`src/rtl/ftq_entry_queue.sv`:
```
// Fetch Target Queue: buffers predicted fetch blocks from the BPU, issues them
// in order to the ICache, and keeps each entry resident until the backend
// commits it. Three wrap-bit pointers track enqueue, fetch issue and commit.
module ftq_entry_queue #(
    parameter int DEPTH = 16,
    parameter int PTR_W = 4,
    parameter int PC_W  = 32,
    parameter int AF_TH = 14
) (
    input  logic             Clk,
    input  logic             Rest,
    input  logic             FTQStop,
    input  logic             FTQFlash,
    input  logic             EnqValid,
    input  logic [PC_W-1:0]  EnqStartPc,
    input  logic [PC_W-1:0]  EnqNextPc,
    input  logic             EnqTaken,
    output logic             EnqReady,
    output logic             FetchValid,
    input  logic             FetchReady,
    output logic [PC_W-1:0]  FetchPc,
    output logic [PC_W-1:0]  FetchNextPc,
    output logic             FetchTaken,
    output logic [PTR_W-1:0] FetchIdx,
    input  logic             CommitValid,
    output logic             FTQReq,
    output logic [PTR_W:0]   Count
);

    localparam logic [PTR_W:0] PTR_ZERO = {(PTR_W+1){1'b0}};
    localparam logic [PTR_W:0] PTR_ONE  = {{PTR_W{1'b0}}, 1'b1};
    localparam logic [PTR_W:0] AF_LIMIT = (PTR_W+1)'(AF_TH);

    // Entry storage; intentionally not reset or cleared on flush.
    logic [PC_W-1:0] startPcMem_r [DEPTH];
    logic [PC_W-1:0] nextPcMem_r  [DEPTH];
    logic [DEPTH-1:0] takenMem_r;

    logic [PTR_W:0] enqPtr_r;
    logic [PTR_W:0] fchPtr_r;
    logic [PTR_W:0] cmtPtr_r;
    logic [PTR_W:0] count_r;
    logic           ftqReq_r;

    logic [PTR_W:0] enqPtrNext_s;
    logic [PTR_W:0] fchPtrNext_s;
    logic [PTR_W:0] cmtPtrNext_s;
    logic [PTR_W:0] countNext_s;
    logic           full_s;
    logic           enqFire_s;
    logic           fetchFire_s;
    logic           cmtFire_s;

    // Handshake decode: full blocks enqueue even when a commit frees a slot this cycle.
    always_comb begin
        full_s      = (enqPtr_r[PTR_W-1:0] == cmtPtr_r[PTR_W-1:0]) &&
                      (enqPtr_r[PTR_W] != cmtPtr_r[PTR_W]);
        EnqReady    = ~full_s & ~FTQStop & ~FTQFlash;
        FetchValid  = (fchPtr_r != enqPtr_r) & ~FTQStop & ~FTQFlash;
        enqFire_s   = EnqValid & EnqReady;
        fetchFire_s = FetchValid & FetchReady;
        cmtFire_s   = CommitValid & (cmtPtr_r != fchPtr_r);
    end

    // Next-pointer selection; flush overrides every same-cycle pointer move.
    always_comb begin
        enqPtrNext_s = enqPtr_r;
        fchPtrNext_s = fchPtr_r;
        cmtPtrNext_s = cmtPtr_r;
        if (FTQFlash) begin
            enqPtrNext_s = PTR_ZERO;
            fchPtrNext_s = PTR_ZERO;
            cmtPtrNext_s = PTR_ZERO;
        end else begin
            if (enqFire_s) begin
                enqPtrNext_s = enqPtr_r + PTR_ONE;
            end else begin
                enqPtrNext_s = enqPtr_r;
            end
            if (fetchFire_s) begin
                fchPtrNext_s = fchPtr_r + PTR_ONE;
            end else begin
                fchPtrNext_s = fchPtr_r;
            end
            if (cmtFire_s) begin
                cmtPtrNext_s = cmtPtr_r + PTR_ONE;
            end else begin
                cmtPtrNext_s = cmtPtr_r;
            end
        end
        countNext_s = enqPtrNext_s - cmtPtrNext_s;
    end

    // Pointer, occupancy and almost-full registers; async reset drops all entries at once.
    always_ff @(posedge Clk or negedge Rest) begin
        if (!Rest) begin
            enqPtr_r <= PTR_ZERO;
            fchPtr_r <= PTR_ZERO;
            cmtPtr_r <= PTR_ZERO;
            count_r  <= PTR_ZERO;
            ftqReq_r <= 1'b0;
        end else begin
            enqPtr_r <= enqPtrNext_s;
            fchPtr_r <= fchPtrNext_s;
            cmtPtr_r <= cmtPtrNext_s;
            count_r  <= countNext_s;
            ftqReq_r <= (countNext_s >= AF_LIMIT);
        end
    end

    // Entry write on enqueue fire; no enqueue-to-fetch bypass, so data is seen next cycle.
    always_ff @(posedge Clk) begin
        if (enqFire_s) begin
            startPcMem_r[enqPtr_r[PTR_W-1:0]] <= EnqStartPc;
            nextPcMem_r[enqPtr_r[PTR_W-1:0]]  <= EnqNextPc;
            takenMem_r[enqPtr_r[PTR_W-1:0]]   <= EnqTaken;
        end
    end

    // Offered entry is read straight from storage at the fetch pointer.
    always_comb begin
        FetchIdx    = fchPtr_r[PTR_W-1:0];
        FetchPc     = startPcMem_r[fchPtr_r[PTR_W-1:0]];
        FetchNextPc = nextPcMem_r[fchPtr_r[PTR_W-1:0]];
        FetchTaken  = takenMem_r[fchPtr_r[PTR_W-1:0]];
        Count       = count_r;
        FTQReq      = ftqReq_r;
    end

endmodule

```
`config.mk`:
```
export PLATFORM = asap7
export DESIGN_NAME = ftq_entry_queue
export DESIGN_NICKNAME = d
export VERILOG_FILES = /design/src/rtl/ftq_entry_queue.sv
export SDC_FILE = /design/constraint.sdc
export NUM_CORES = 1
export LEC_CHECK = 0
export BUFFER_PORTS_ARGS = -buffer_cell BUFx2_ASAP7_75t_R
export CORE_UTILIZATION = 32
export CORNER = BC
export CTS_BUF_LIST = BUFx8_ASAP7_75t_R BUFx16f_ASAP7_75t_R
export DETAILED_ROUTE_END_ITERATION = 10
export GPL_ROUTABILITY_DRIVEN = 0
export GPL_TIMING_DRIVEN = 0
export PLACE_DENSITY = 0.6
export SLEW_MARGIN = 5
export SYNTH_ARGS = -nofsm -noshare
export SYNTH_HDL_FRONTEND = slang
export SYNTH_SLANG_ARGS = --single-unit
```
`constraint.sdc`:
```
# times in ps, capacitances in fF
create_clock -name Clk -period 680 [get_ports Clk]
set_clock_uncertainty 15 [all_clocks]
set_input_delay 34 -clock Clk [delete_from_list [all_inputs] [get_ports Clk]]
set_output_delay 34 -clock Clk [all_outputs]
set_load 5 [all_outputs]
```
# Word level (Yosys, flattened, before mapping)
# Memories as Yosys holds them, arrays and structs flattened.
# Index checks and enable logic that the tools add are counted.
# word_totals
ff_bits,37
ram_bits,1024
out_inout_bits,77
in_bits,72
memories,2
# classes
eq_ne,4
mux,13
reduce_logical,3
bitwise_logic,10
n_lt_le_gt_ge,4
n_addsub,4
# memory_table
name,depth,word_bits,rd,rd_ports_with_merged_regs,write_ports,line_no,rtl
nextPcMem_r,16,32,1,0,1,36,logic [PC_W-1:0] nextPcMem_r [DEPTH];
startPcMem_r,16,32,1,0,1,35,logic [PC_W-1:0] startPcMem_r [DEPTH];
# op_table
operator,n
two-way mux 5 bit,6
bitwise mux 16 bit,1
"adder 5 x 1 -> 5 bit, second input constant",3
"< comparator 4 x 5 -> 1 bit, second input constant",2
inequality test 5 bit,2
AND 1 bit,7
"greater-or-equal comparator 5 x 4 -> 1 bit, second input constant",1
subtractor 5 bit,1
binary-select mux 1 bit (select 4 bit),1
demux 1 bit (select 4 bit),1
== test 4 bit,1
"greater-or-equal comparator 4 x 1 -> 1 bit, second input constant",1
two-way mux 1 bit,4
inverter 1 bit,3
logical AND 1 bit,2
nonzero test 2 bit,1
inequality test 1 bit,1

# Longest topological paths before layout
# Gate-level depths: netlist of the first run.
# depth
depth_word,10
mapped_depth,12
mapped_depth_nobuf,11

# Worst setup path before layout of the first run
# Ideal clock, no wire load.
# synth_timing
path_type,register to register
start,reg cmtPtr_r[0]
end,"reg ftqReq_r, in the netlist FTQReq"
t_required_ps,650.3
slack_ps,366.5
arrival_time_ps,283.8
synth_period_minus_slack_ps,313.5
path_stages_with_launch,12
path_cell_list,DFFASRHQNx1 > XNOR2x1 > AND4x2 > AOI21x1 > XOR2x2 > AND3x1 > FAx1 > INVx1 > OA31x2 > OA31x2 > XNOR2x1 > AO31x2
# synth_between
elab_chain_len,10
elab_cells_between_ends,15
classes_between,add/sub: 2; order compare: 1; eq/ne: 2; mux: 4; bitwise: 5; reduce/logical: 1
# synth_rtl
item,line_no,rtl
start: declaration,41,logic [PTR_W:0] cmtPtr_r;
start signal: assignment,105,cmtPtr_r <= cmtPtrNext_s;
== test 4 bit,56,full_s = (enqPtr_r[PTR_W-1:0] == cmtPtr_r[PTR_W-1:0]) &&
logical AND 1 bit,56,
inverter 1 bit,58,EnqReady = ~full_s & ~FTQStop & ~FTQFlash;
AND 1 bit (2 in a row),58,
AND 1 bit,60,enqFire_s = EnqValid & EnqReady;
two-way mux 5 bit,75,if (enqFire_s) begin
two-way mux 5 bit,70,if (FTQFlash) begin
subtractor 5 bit *,91,countNext_s = enqPtrNext_s - cmtPtrNext_s;
named net countNext_s[4],48,logic [PTR_W:0] countNext_s;
greater-or-equal comparator 5 x 4 -> 1 bit *,107,ftqReq_r <= (countNext_s >= AF_LIMIT);
end signal: assignment,107,
end: declaration,43,logic ftqReq_r;
# The timed path passes the listed nets; every way through them passes the cells marked *.
# A chain may end at the register's enable or synchronous reset.

# Worst setup path in the final report of the first run
# layout_timing
start,reg fchPtr_r[1]
end,out FetchPc[26]
# layout_between
elab_chain_len,1
# layout_rtl
item,line_no,rtl
start: declaration,40,logic [PTR_W:0] fchPtr_r;
start signal: assignment,104,fchPtr_r <= fchPtrNext_s;
memory (16 x 32 bit),--,
end: declaration,21,"output logic [PC_W-1:0] FetchPc,"
# Every way passes these cells.

==> flow_summary_export.csv, run 1 <==
group,metric,value,unit
critical_path,cp_slowest_stage_delay,45,ps
critical_path,slowest_stage,"INVx1",
layout,nNetsFinal,6375,
worst_hold_path,hp-class,"input port to flop",
critical_path,path_buf_inv,6,
detailed_routing,wl_m3,12720,um
power,seq_power_share,49.5,%
floorplan,core,2220,um2
clock_tree,clock-sinks,1061,
global_route,grt_overflow_total,0,
placed_design,portBuffers,148,
detailed_routing,num_vias,58190,
sta,max_slew_margin,65.57,%
layout,instances_no_fill,6783,
critical_path,crit_chain,"BUFx2 -> INVx1 -> BUFx2 -> BUFx2 -> BUFx2 -> AO21x1 -> OA21x2 -> AO21x1 -> BUFx2",
critical_path,critPathCaptureType,"output port",
sta,setup_violations,0,
clock_tree,clk_pin_slew,14,ps
global_route,gr-usage-all-layers,12.80,%
detailed_routing,drcViolationCount,0,
synth,synthesis.area,715.2,um2
clock_tree,post_cts_resized,0,
floorplan,design.die.area,2428,um2
power,pwr-share-comb,20.6,%
sta,hold_viol,0,
sta,drv_slew,0,
sta,tns,0,ps
detailed_routing,vias_per_cell,8.579,
detailed_routing,postRouteWirelength,27090,um
floorplan,initial_core_util,32.22,%
critical_path,worstPathRequired,631,ps
global_route,grt_pass1_wl,35740,um
clock_tree,cts_tree,"built",
layout,nFillCells,10690,
critical_path,arrival,433,ps
critical_path,path_common_cell,"BUFx2",
clock_tree,numCtsBuffers,56,
sta,tightest_slew,110.2,ps
detailed_routing,final_antenna_net_count,0,
sta,max_freq,2073,MHz
detailed_routing,m2_length,9755,um
detailed_routing,first_pass_iters,5,
placed_design,post-dp-hpwl,18940,um
clock_tree,htreeDepth,2,
critical_path,crit_fanout,10,
power,clockPowerShare,29.9,%
synth,synth_cells,5740,
synth,synth.yosys.seq_area_share,43.52,%
power,p_sw_share,27.38,%
floorplan,rows,174,
power,power_density,7535,nW/um2
placed_design,dp.cells,6344,
outcome,status,"complete, no violations",
flow_run,maxCapViolCount,0,
floorplan,die_h,49.28,um
power,vdd_ir_drop_max,0.003802,V
clock_tree,clockBufferDepth,3,
sta,holdWs,11.42,ps
power,leakagePower,536.3,nW
layout,antenna_cells,0,
layout,area_growth,10.07,%
sta,fin_crit_sh,70.94,%
global_route,grt_max_degree,25,
critical_path,start_kind,"flop",
floorplan,ios,149,
detailed_routing,drt_iter0_drc,1350,
layout,post-route-util,35.46,%
power,p_switching,0.001624,W
floorplan,die_w,49.28,um
clock_tree,worstSkewPairLatency,78,ps
detailed_routing,wl_per_cell,3.993,um
synth,synth_seq_cells,1061,
sta,rsz0062_at_grt,"no",
clock_tree,cts_root_buffer,"BUFx16f",
layout,drive_gt1_share,28.23,%
critical_path,crit_type,"flop to output port",
power,internal_power,0.004307,W
detailed_routing,m4_length,3750,um
critical_path,crit_family,"buffers and inverters",
synth,yosysWarningCount,1,
sta,post-route-min-period,482.4,ps
synth,synth_cell_type_count,39,
global_route,grt_pass1_vias,48070,
synth,syn_area_per_cell,0.1246,um2
path summary, 6_finish.rpt:
path	startpoint	end	slack [ps]	cells past startpoint
max	fchPtr_r[1]	FetchPc[26]	198	9
min	EnqStartPc[9]	startPcMem_r[14][9]	11	5
max reg2reg	cmtPtr_r[0]	nextPcMem_r[13][10]	288	7
min reg2reg	nextPcMem_r[2][12]	nextPcMem_r[2][12]	30	2
max in group asynchronous	Rest	enqPtr_r[1]	599	7
min in group asynchronous	Rest	Count[0]	19	7
cells in the final DEF, fill, tap and decap left out, drive strengths merged, types with 17 or more instances in the layout:
master     count
DFFASRHQN     21
XNOR2         17
TIEHI         21
OA21         124
OAI21         66
DFFHQN      1040
AND3         214
OA211        352
INV          427
AND2         165
AOI21         39
AO21        1335
NAND2        353
NOR2         923
OR3          121
BUF         1083
stage by stage:
step	setup WS [ps]	total power, W	area [um2]
3_3_place_gp	295.4	0.004169	739.6
6_report	197.6	0.005932	787.2
3_5_place_dp	296.1	0.004176	739.6
5_1_grt	196.0	0.006037	787.2
2_1_floorplan	366.5	0.003957	716.1
4_1_cts	201.1	0.005915	787.2
worst register-to-register path, stage delays in order (launching register included):
cell and delay (ps):
DFFASRHQNx1 61, XNOR2x1 26, AND4x2 35, AOI211x1 50, BUFx2 56, NAND2x1 66, BUFx2 43, AO21x1 24
final cells by class:
cell class / instances / area (um2) / area share, %
well taps: 436 / 12.71 / 1.615
multi-input cells: 3754 / 347.3 / 44.11
plain buffers: 531 / 39.47 / 5.014
flip-flops and latches: 1061 / 311.2 / 39.53
clock buffers: 68 / 20.65 / 2.623
repair buffers: 484 / 35.28 / 4.482
clock inverters: 35 / 2.508 / 0.3186
inverters: 393 / 17.19 / 2.184
tie cells: 21 / 0.9185 / 0.1167
power by group through the flow:
stage | combinational, W | sequential (W) | clock (W)
after floorplan | 0.000955 | 0.00300 | 0
after global placement | 0.00115 | 0.00301 | 0
after detailed placement | 0.00116 | 0.00302 | 0
after CTS | 0.00122 | 0.00294 | 0.00176
after global routing | 0.00127 | 0.00294 | 0.00183
final | 0.00122 | 0.00293 | 0.00177
routing by layer:
layer / share of wire [%] / up-vias / track usage (%)
M6: 0.037 / 10 / 0.01766
M3: 47 / 4824 / 25.80
M7: 0.074 / - / 0.04080
M2: 36 / 32810 / 29.28
M5: 3.1 / 14 / 2.580
M1: - / 20090 / -
M4: 14 / 446 / 4.745
cell usage after synthesis, drive strengths merged:
cell type | n | share of area, %
AOI221 | 1 | 0.029
BUF | 531 | 5.5
NAND3 | 1 | 0.022
AND3 | 214 | 2.6
OA211 | 352 | 5.7
AND2 | 165 | 2.0
INV | 393 | 2.4
OR5 | 3 | 0.049
AO211 | 2 | 0.065
OA31 | 2 | 0.061
FA | 1 | 0.029
DFFHQN | 1040 | 42
OR2 | 11 | 0.13
NOR2 | 923 | 11
NAND2 | 353 | 4.3
AND5 | 1 | 0.016
AND4 | 4 | 0.059
AO21 | 1335 | 16
AOI21 | 39 | 0.64
OA21 | 124 | 1.8
AO221 | 2 | 0.041
AOI211 | 1 | 0.024
OAI21 | 66 | 1.1
AO31 | 1 | 0.033
OA33 | 1 | 0.020
OR3 | 121 | 1.5
XNOR2 | 17 | 0.39
OR4 | 2 | 0.029
DFFASRHQN | 21 | 1.1
XOR2 | 12 | 0.27
TIEHI | 1 | 0.0061
timing repair:
item,4_1_cts,5_1_grt
hold buffers,336,0
endpoints found under the hold margin,1081,0
setup buffers,0,0
flip-flops by register name (all words and copies together), names as in the netlist:
| register | count |
|---|---|
| takenMem_r | 16 |
| enqPtr_r | 5 |
| FTQReq | 1 |
| cmtPtr_r | 5 |
| nextPcMem_r | 512 |
| startPcMem_r | 512 |
| Count | 5 |
| fchPtr_r | 5 |
kinds of logic after synthesis:
group                      share of synthesized area (%)
xor gates and xnor gates                          0.6625
DFF                                                43.52
buffers and inverters                              7.922
adders and majority gates                        0.02854
and+or+nand+nor                                    22.04
other                                           0.006116
AOI/OAI and AO/OA                                  25.82
Power figures use the tool's default switching activity.
==> run 2, diff against run 1 <==
Settings changed: ABC_AREA set to 1.
Clock period 680 ps to 485 ps, I/O delays scaled along.
==> run 2 against run 1 <==
Power increased by 17%. Flip-flop and latch count stayed put. Sequential power grew 20%. Routed wire length rose by 10%. Synthesized area shrank 2.9%. Critical endpoint is now FetchPc[24]. Largest power group unchanged. Highest routed layer unchanged.
==> flow_summary_export.csv, run 2 <==
group,metric,value,unit
layout,nFillCells,10290,
synth,synth_top_cell_by_area,"DFFHQNx1",
critical_path,start_kind,"flop",
floorplan,initial_core_util,32.13,%
layout,antenna_cells,0,
power,power_density,8962,nW/um2
detailed_routing,final_antenna_net_count,0,
clock_tree,htreeDepth,2,
synth,synth_cell_type_count,30,
clock_tree,cts_root_buffer,"BUFx16f",
detailed_routing,wl_per_cell,4.578,um
critical_path,rr_startpoint,"enqPtr_r[1]",
synth,synth_area_leaders,"DFFHQNx1, OA21x2, AO21x1",
synth,synthTopCellsByCount,"DFFHQNx1, AO21x1, OA21x2",
clock_tree,worstSkewPairLatency,75,ps
critical_path,slowest_stage,"BUFx2",
synth,synth_compound_area_share,30.73,%
sta,fin_ws,10.52,ps
critical_path,path_buf_inv,6,
clock_tree,clk_pin_slew,17,ps
clock_tree,cts_setup_buffers,0,
critical_path,arrival,435,ps
synth,synth_seq_cells,1061,
layout,layout_common_cells,"DFFHQNx1, AO21x1, BUFx2",
power,pwr-share-comb,11.4,%
sta,drv_slew,0,
layout,layout_commonest_cell,"DFFHQNx1",
worst_hold_path,hp-class,"input port to flop",
placed_design,dp_slack,97.13,ps
clock_tree,clock-sinks,1061,
global_route,gr-usage-all-layers,14.43,%
global_route,grt_max_degree,26,
worst_hold_path,holdPathStages,6,
layout,finalInstanceArea,773.3,um2
clock_tree,clockBufferDepth,3,
synth,syn_area_per_cell,0.1284,um2
clock_tree,cts_hold_buffers,412,
synth,netlist.area_leader.share,43.67,%
sta,post-route-min-period,474.5,ps
detailed_routing,first_pass_iters,5,
placed_design,placed_cell_area,718.7,um2
global_route,grt_pass1_wl,38120,um
floorplan,design.die.area,2361,um2
critical_path,critPathCaptureType,"output port",
sta,setup_violations,0,
synth,ys.flop_type,"DFFHQNx1",
detailed_routing,drcViolationCount,0,
power,leakagePower,554.4,nW
clock_tree,numCtsBuffers,55,
critical_path,r2r_setup_slack,125,ps
outcome,status,"complete, no violations",
layout,nNetsFinal,6118,
detailed_routing,postRouteWirelength,29850,um
power,vdd_ir_drop_max,0.004293,V
critical_path,critPathLaunch,"fchPtr_r[0]",
synth,synth_cells,5409,
floorplan,die_w,48.59,um
sta,max_freq,2108,MHz
critical_path,crit_chain,"BUFx2 -> INVx1 -> NOR2x1 -> INVx1 -> BUFx2 -> BUFx2 -> OA21x2 -> OA21x2 -> AO21x1 -> OAI21x1 -> BUFx2",
critical_path,r2r_end,"nextPcMem_r[1][29]",
power,seq_power_share,50.9,%
layout,area_growth,11.35,%
sta,tightest_slew,93.83,ps
layout,drive_gt1_share,34.42,%
critical_path,cp_slowest_stage_delay,48,ps
critical_path,crit_type,"flop to output port",
synth,yosysWarningCount,1,
power,p_sw_share,25.39,%
placed_design,portBuffers,147,
critical_path,worstPathRequired,446,ps
clock_tree,post_cts_resized,0,
detailed_routing,vias_per_cell,9.046,
synth,synth.yosys.seq_area_share,44.81,%
critical_path,crit_fanout,10,
detailed_routing,drt_iter0_drc,1468,
placed_design,post-dp-hpwl,19590,um
global_route,grt_pass1_vias,47560,
worst_hold_path,min_from,"EnqStartPc[24]",
critical_path,path_common_cell,"BUFx2",
synth,yosys.area_share.simple,15.75,%
synth,synth_comb_area_leader,"compound AO/OA/AOI/OAI gates",
sta,fin_crit_sh,97.83,%
critical_path,reg2regPathDepth,12,
detailed_routing,num_vias,58990,
worst_hold_path,hold_end,"startPcMem_r[5][24]",
sta,hold_viol,0,
synth,synthArstFlopShare,1.979,%
power,p_switching,0.001760,W
global_route,grt_overflow_total,0,
power,internal_power,0.005170,W
sta,max_slew_margin,70.68,%
power,clockPowerShare,37.7,%
synth,synth-xor-area-share,0.7243,%
sta,tns,0,ps
floorplan,die_h,48.59,um
floorplan,core,2162,um2
flow_run,maxCapViolCount,0,
critical_path,crit_family,"buffers and inverters",
sta,rsz0062_at_grt,"no",
synth,synthAdderAreaFrac,0.02939,%
synth,yosysMostFrequentCell,"DFFHQNx1",
clock_tree,cts_tree,"built",
floorplan,ios,149,
floorplan,rows,172,
synth,synthesis.area,694.5,um2
## run 2: cell count changes after synthesis, moves of 25 or more
cell     delta
AND2x2    -158
AND3x1    -202
AO21x1    -335
AO221x1   +140
AO32x1     +25
BUFx2      -94
BUFx3      +50
INVx1      +47
NAND2x1   +395
NOR2x1    -456
OA211x2   -298
OA21x2    +739
OR3x1     -121
## run 2: area by class of cell
type / count / area [um2] / area share, %
plain buffers: 479 / 35.97 / 4.651
clock buffers: 74 / 22.13 / 2.862
clock inverters: 28 / 2.493 / 0.3224
inverters: 440 / 19.25 / 2.489
multi-input cells: 3428 / 328.0 / 42.42
flip-flops and latches: 1061 / 311.2 / 40.24
well taps: 431 / 12.57 / 1.625
tie cells: 21 / 0.9185 / 0.1188
repair buffers: 559 / 40.75 / 5.270
## run 2: power groups by stage
stage	logic, W	registers [W]	clock network, W
after floorplan	0.000554	0.00364	0
after global placement	0.000718	0.00365	0
after detailed placement	0.000720	0.00365	0
after CTS	0.000790	0.00353	0.00257
after global routing	0.000819	0.00353	0.00267
final	0.000791	0.00353	0.00261
## run 2: metal layers
metal  vias to the layer above  wire, um  track usage (%)
M7                           -        65           0.2023
M3                        6033     13510            28.02
M6                          24       149           0.5288
M1                       19150         -                -
M5                          83      1368            4.144
M2                       32850      9720            30.83
M4                         850      5040            7.452
## run 2: worst max path at each step
stage                  end  depth (start not counted)  slack (ps)
6_report       FetchPc[24]                         11          11
5_1_grt        FetchPc[24]                         11           2
4_1_cts        FetchPc[24]                         11           6
3_5_place_dp   FetchPc[24]                         11          97
3_3_place_gp   FetchPc[24]                         11         100
2_1_floorplan     Count[4]                         13         172
## run 2: logic make-up after synthesis
family,after synthesis
fa+ha+maj,1
compound gates,2151
simple gates,1245
other cells,1
buf+inv,919
flops,1061
xor+xnor,31
## run 2: stage by stage
stage | hold WS, ps | std cells | power (W) | utilization (%)
2_1_floorplan | -7.654 | 5429 | 0.004193 | -
4_1_cts | 0.2191 | 6521 | 0.006898 | 35.77
6_report | 6.426 | 6521 | 0.006931 | 35.77
5_1_grt | 2.013 | 6521 | 0.007017 | 35.77
3_3_place_gp | 20.92 | 6007 | 0.004364 | 33.25
3_5_place_dp | 20.97 | 6007 | 0.004366 | 33.25
## run 2: worst register-to-register path, stage delays in order, from the launching register on
cell and delay, ps:
DFFASRHQNx1 40, BUFx3 21, XOR2x2 32, NOR2x1 9
NAND2x1 9, OAI21x1 13, NOR2x2 17, AND3x1 38
NAND2x1 30, BUFx2 41, BUFx2 44, OA21x2 30
BUFx2 13
==> run 3, diff against run 2 <==
--- a/config.mk
+++ b/config.mk
@@ -16,2 +16,3 @@
 export PLACE_DENSITY = 0.6
+export RECOVER_POWER = 25
 export SLEW_MARGIN = 5
--- a/constraint.sdc
+++ b/constraint.sdc
@@ -5,2 +5,2 @@
 set_output_delay 24.25 -clock Clk [all_outputs]
-set_load 5 [all_outputs]
+set_load 0.5 [all_outputs]
==> run 3 against run 2 <==
Final area hardly changed. Clock-buffer cell count stayed put. Flip-flop and latch count stayed put. Fmax is 1.1% higher. Sequential power hardly changed. Hold slack worse by 0.40 ps. Critical endpoint unchanged. Largest cell class unchanged. Largest power group unchanged.
==> flow_summary_export.csv, run 3 (synthesized netlist as in run 2, its figures left out) <==
group,metric,value,unit
global_route,grt_max_degree,26,
power,leakagePower,553.4,nW
layout,area_growth,11.28,%
floorplan,rows,172,
placed_design,placed_cell_area,718.7,um2
critical_path,cp_slowest_stage_delay,47,ps
detailed_routing,wl_per_cell,4.575,um
layout,finalInstanceArea,772.9,um2
critical_path,crit_chain,"BUFx2 -> INVx1 -> NOR2x1 -> INVx1 -> BUFx2 -> BUFx2 -> OA21x2 -> OA21x2 -> AO21x1 -> OAI21x1 -> BUFx2",
critical_path,crit_fanout,10,
critical_path,r2r_setup_slack,110,ps
sta,rsz0062_at_grt,"no",
layout,post-route-util,35.75,%
placed_design,post-dp-hpwl,19590,um
layout,layout_commonest_cell,"DFFHQNx1",
sta,max_freq,2130,MHz
detailed_routing,postRouteWirelength,29830,um
clock_tree,clockBufferDepth,3,
sta,tns,0,ps
floorplan,die_h,48.59,um
power,vdd_ir_drop_max,0.004301,V
critical_path,r2r_end,"nextPcMem_r[15][20]",
sta,fin_ws,15.60,ps
sta,max_slew_margin,71.73,%
detailed_routing,vias_per_cell,9.080,
floorplan,ios,149,
critical_path,endpoint,"FetchPc[24]",
detailed_routing,wl_m3,13480,um
placed_design,portBuffers,147,
critical_path,reg2regPathDepth,11,
critical_path,path_common_cell,"BUFx2",
detailed_routing,final_antenna_net_count,0,
clock_tree,clk_pin_slew,17,ps
sta,setup_violations,0,
detailed_routing,drcViolationCount,0,
layout,drive_gt1_share,34.37,%
layout,nNetsFinal,6118,
sta,fin_crit_sh,96.78,%
layout,layout_common_cells,"DFFHQNx1, AO21x1, BUFx2",
critical_path,crit_type,"flop to output port",
clock_tree,cts_root_buffer,"BUFx16f",
outcome,status,"complete, no violations",
critical_path,worstPathRequired,446,ps
global_route,grt_pass1_vias,47560,
global_route,grt_overflow_total,0,
critical_path,slowest_stage,"BUFx2",
sta,hold_viol,0,
placed_design,dp_slack,103.9,ps
floorplan,design.die.area,2361,um2
sta,drv_slew,0,
power,power_density,8863,nW/um2
clock_tree,worstSkewPairLatency,77,ps
power,p_total,0.006850,W
critical_path,critPathLaunch,"fchPtr_r[0]",
critical_path,arrival,430,ps
floorplan,core,2162,um2
layout,antenna_cells,0,
detailed_routing,drt_iter0_drc,1451,
clock_tree,htreeDepth,2,
floorplan,die_w,48.59,um
clock_tree,numCtsBuffers,55,
detailed_routing,num_vias,59210,
clock_tree,cts_tree,"built",
global_route,gr-usage-all-layers,14.43,%
clock_tree,cts_setup_buffers,0,
critical_path,start_kind,"flop",
global_route,grt_pass1_wl,38120,um
critical_path,rr_startpoint,"cmtPtr_r[4]",
flow_run,maxCapViolCount,0,
floorplan,initial_core_util,32.13,%
detailed_routing,first_pass_iters,4,
detailed_routing,m2_length,9753,um
critical_path,critPathCaptureType,"output port",
detailed_routing,m4_length,4991,um
sta,post-route-min-period,469.4,ps
clock_tree,clock-sinks,1061,
sta,tightest_slew,90.48,ps
worst_hold_path,hp-class,"input port to flop",
run 3: cell types whose count changed in the layout (fill, tap and decap cells not counted):
cell	change
NOR2x2	-2
NAND2x2	-1
NOR2x1	+2
BUFx3	-19
BUFx2	+19
NAND2x1	+1
run 3: per-stage QoR:
stage	hold slack, ps	std cells
5_1_grt	2.008	6521
3_5_place_dp	20.97	6007
6_report	6.025	6521
2_1_floorplan	-7.654	5429
4_1_cts	0.2191	6521
3_3_place_gp	20.92	6007
run 3: critical path: cells and delay by family, from the launching register on:
| family | cells | cell delay, ps |
|---|---|---|
| DFF | 1 | 45 |
| AOI/OAI and AO/OA | 4 | 73 |
| buffers and inverters | 6 | 182 |
| and+or+nand+nor | 1 | 25 |
run 3: what timing repair did:
| item | CTS | global route |
|---|---|---|
| gates resized for setup | 0 | 0 |
| hold buffers | 412 | 0 |
| endpoints found under the hold margin | 1082 | 0 |
run 3: worst min path at each step:
stage / from / to / slack, ps / cells past startpoint
floorplan: Rest / Count[0] / -8 / 0
global placement: Rest / Count[3] / 21 / 1
detailed placement: Rest / Count[3] / 21 / 1
CTS: EnqStartPc[25] / startPcMem_r[5][25] / 0.2 / 6
global route: EnqValid / enqPtr_r[2] / 2 / 7
finish: EnqStartPc[19] / startPcMem_r[6][19] / 6 / 7
run 3: layout make-up:
type / instances / area, um2
fillers: 10310 / 1389
inverters: 440 / 19.25
plain buffers: 479 / 35.69
well taps: 431 / 12.57
flip-flops and latches: 1061 / 311.2
tie cells: 21 / 0.9185
clock buffers: 74 / 22.13
multi-input cells: 3428 / 327.9
repair buffers: 559 / 40.75
clock inverters: 28 / 2.493
run 3: layer usage:
metal / global-route usage (%) / part of all wire [%] / up-vias
M6: 0.5288 / 0.54 / 19
M3: 28.02 / 45 / 6140
M7: 0.2023 / 0.20 / -
M5: 4.144 / 4.6 / 92
M1: - / - / 19150
M2: 30.83 / 33 / 32940
M4: 7.452 / 17 / 864
run 3: report_power, final:
part	internal, W	total (W)	switching, W
clock	0.00132	0.00261	0.00129
combinational	0.000392	0.000711	0.000318
sequential	0.00345	0.00353	0.0000754
total	0.00517	0.00685	0.00168
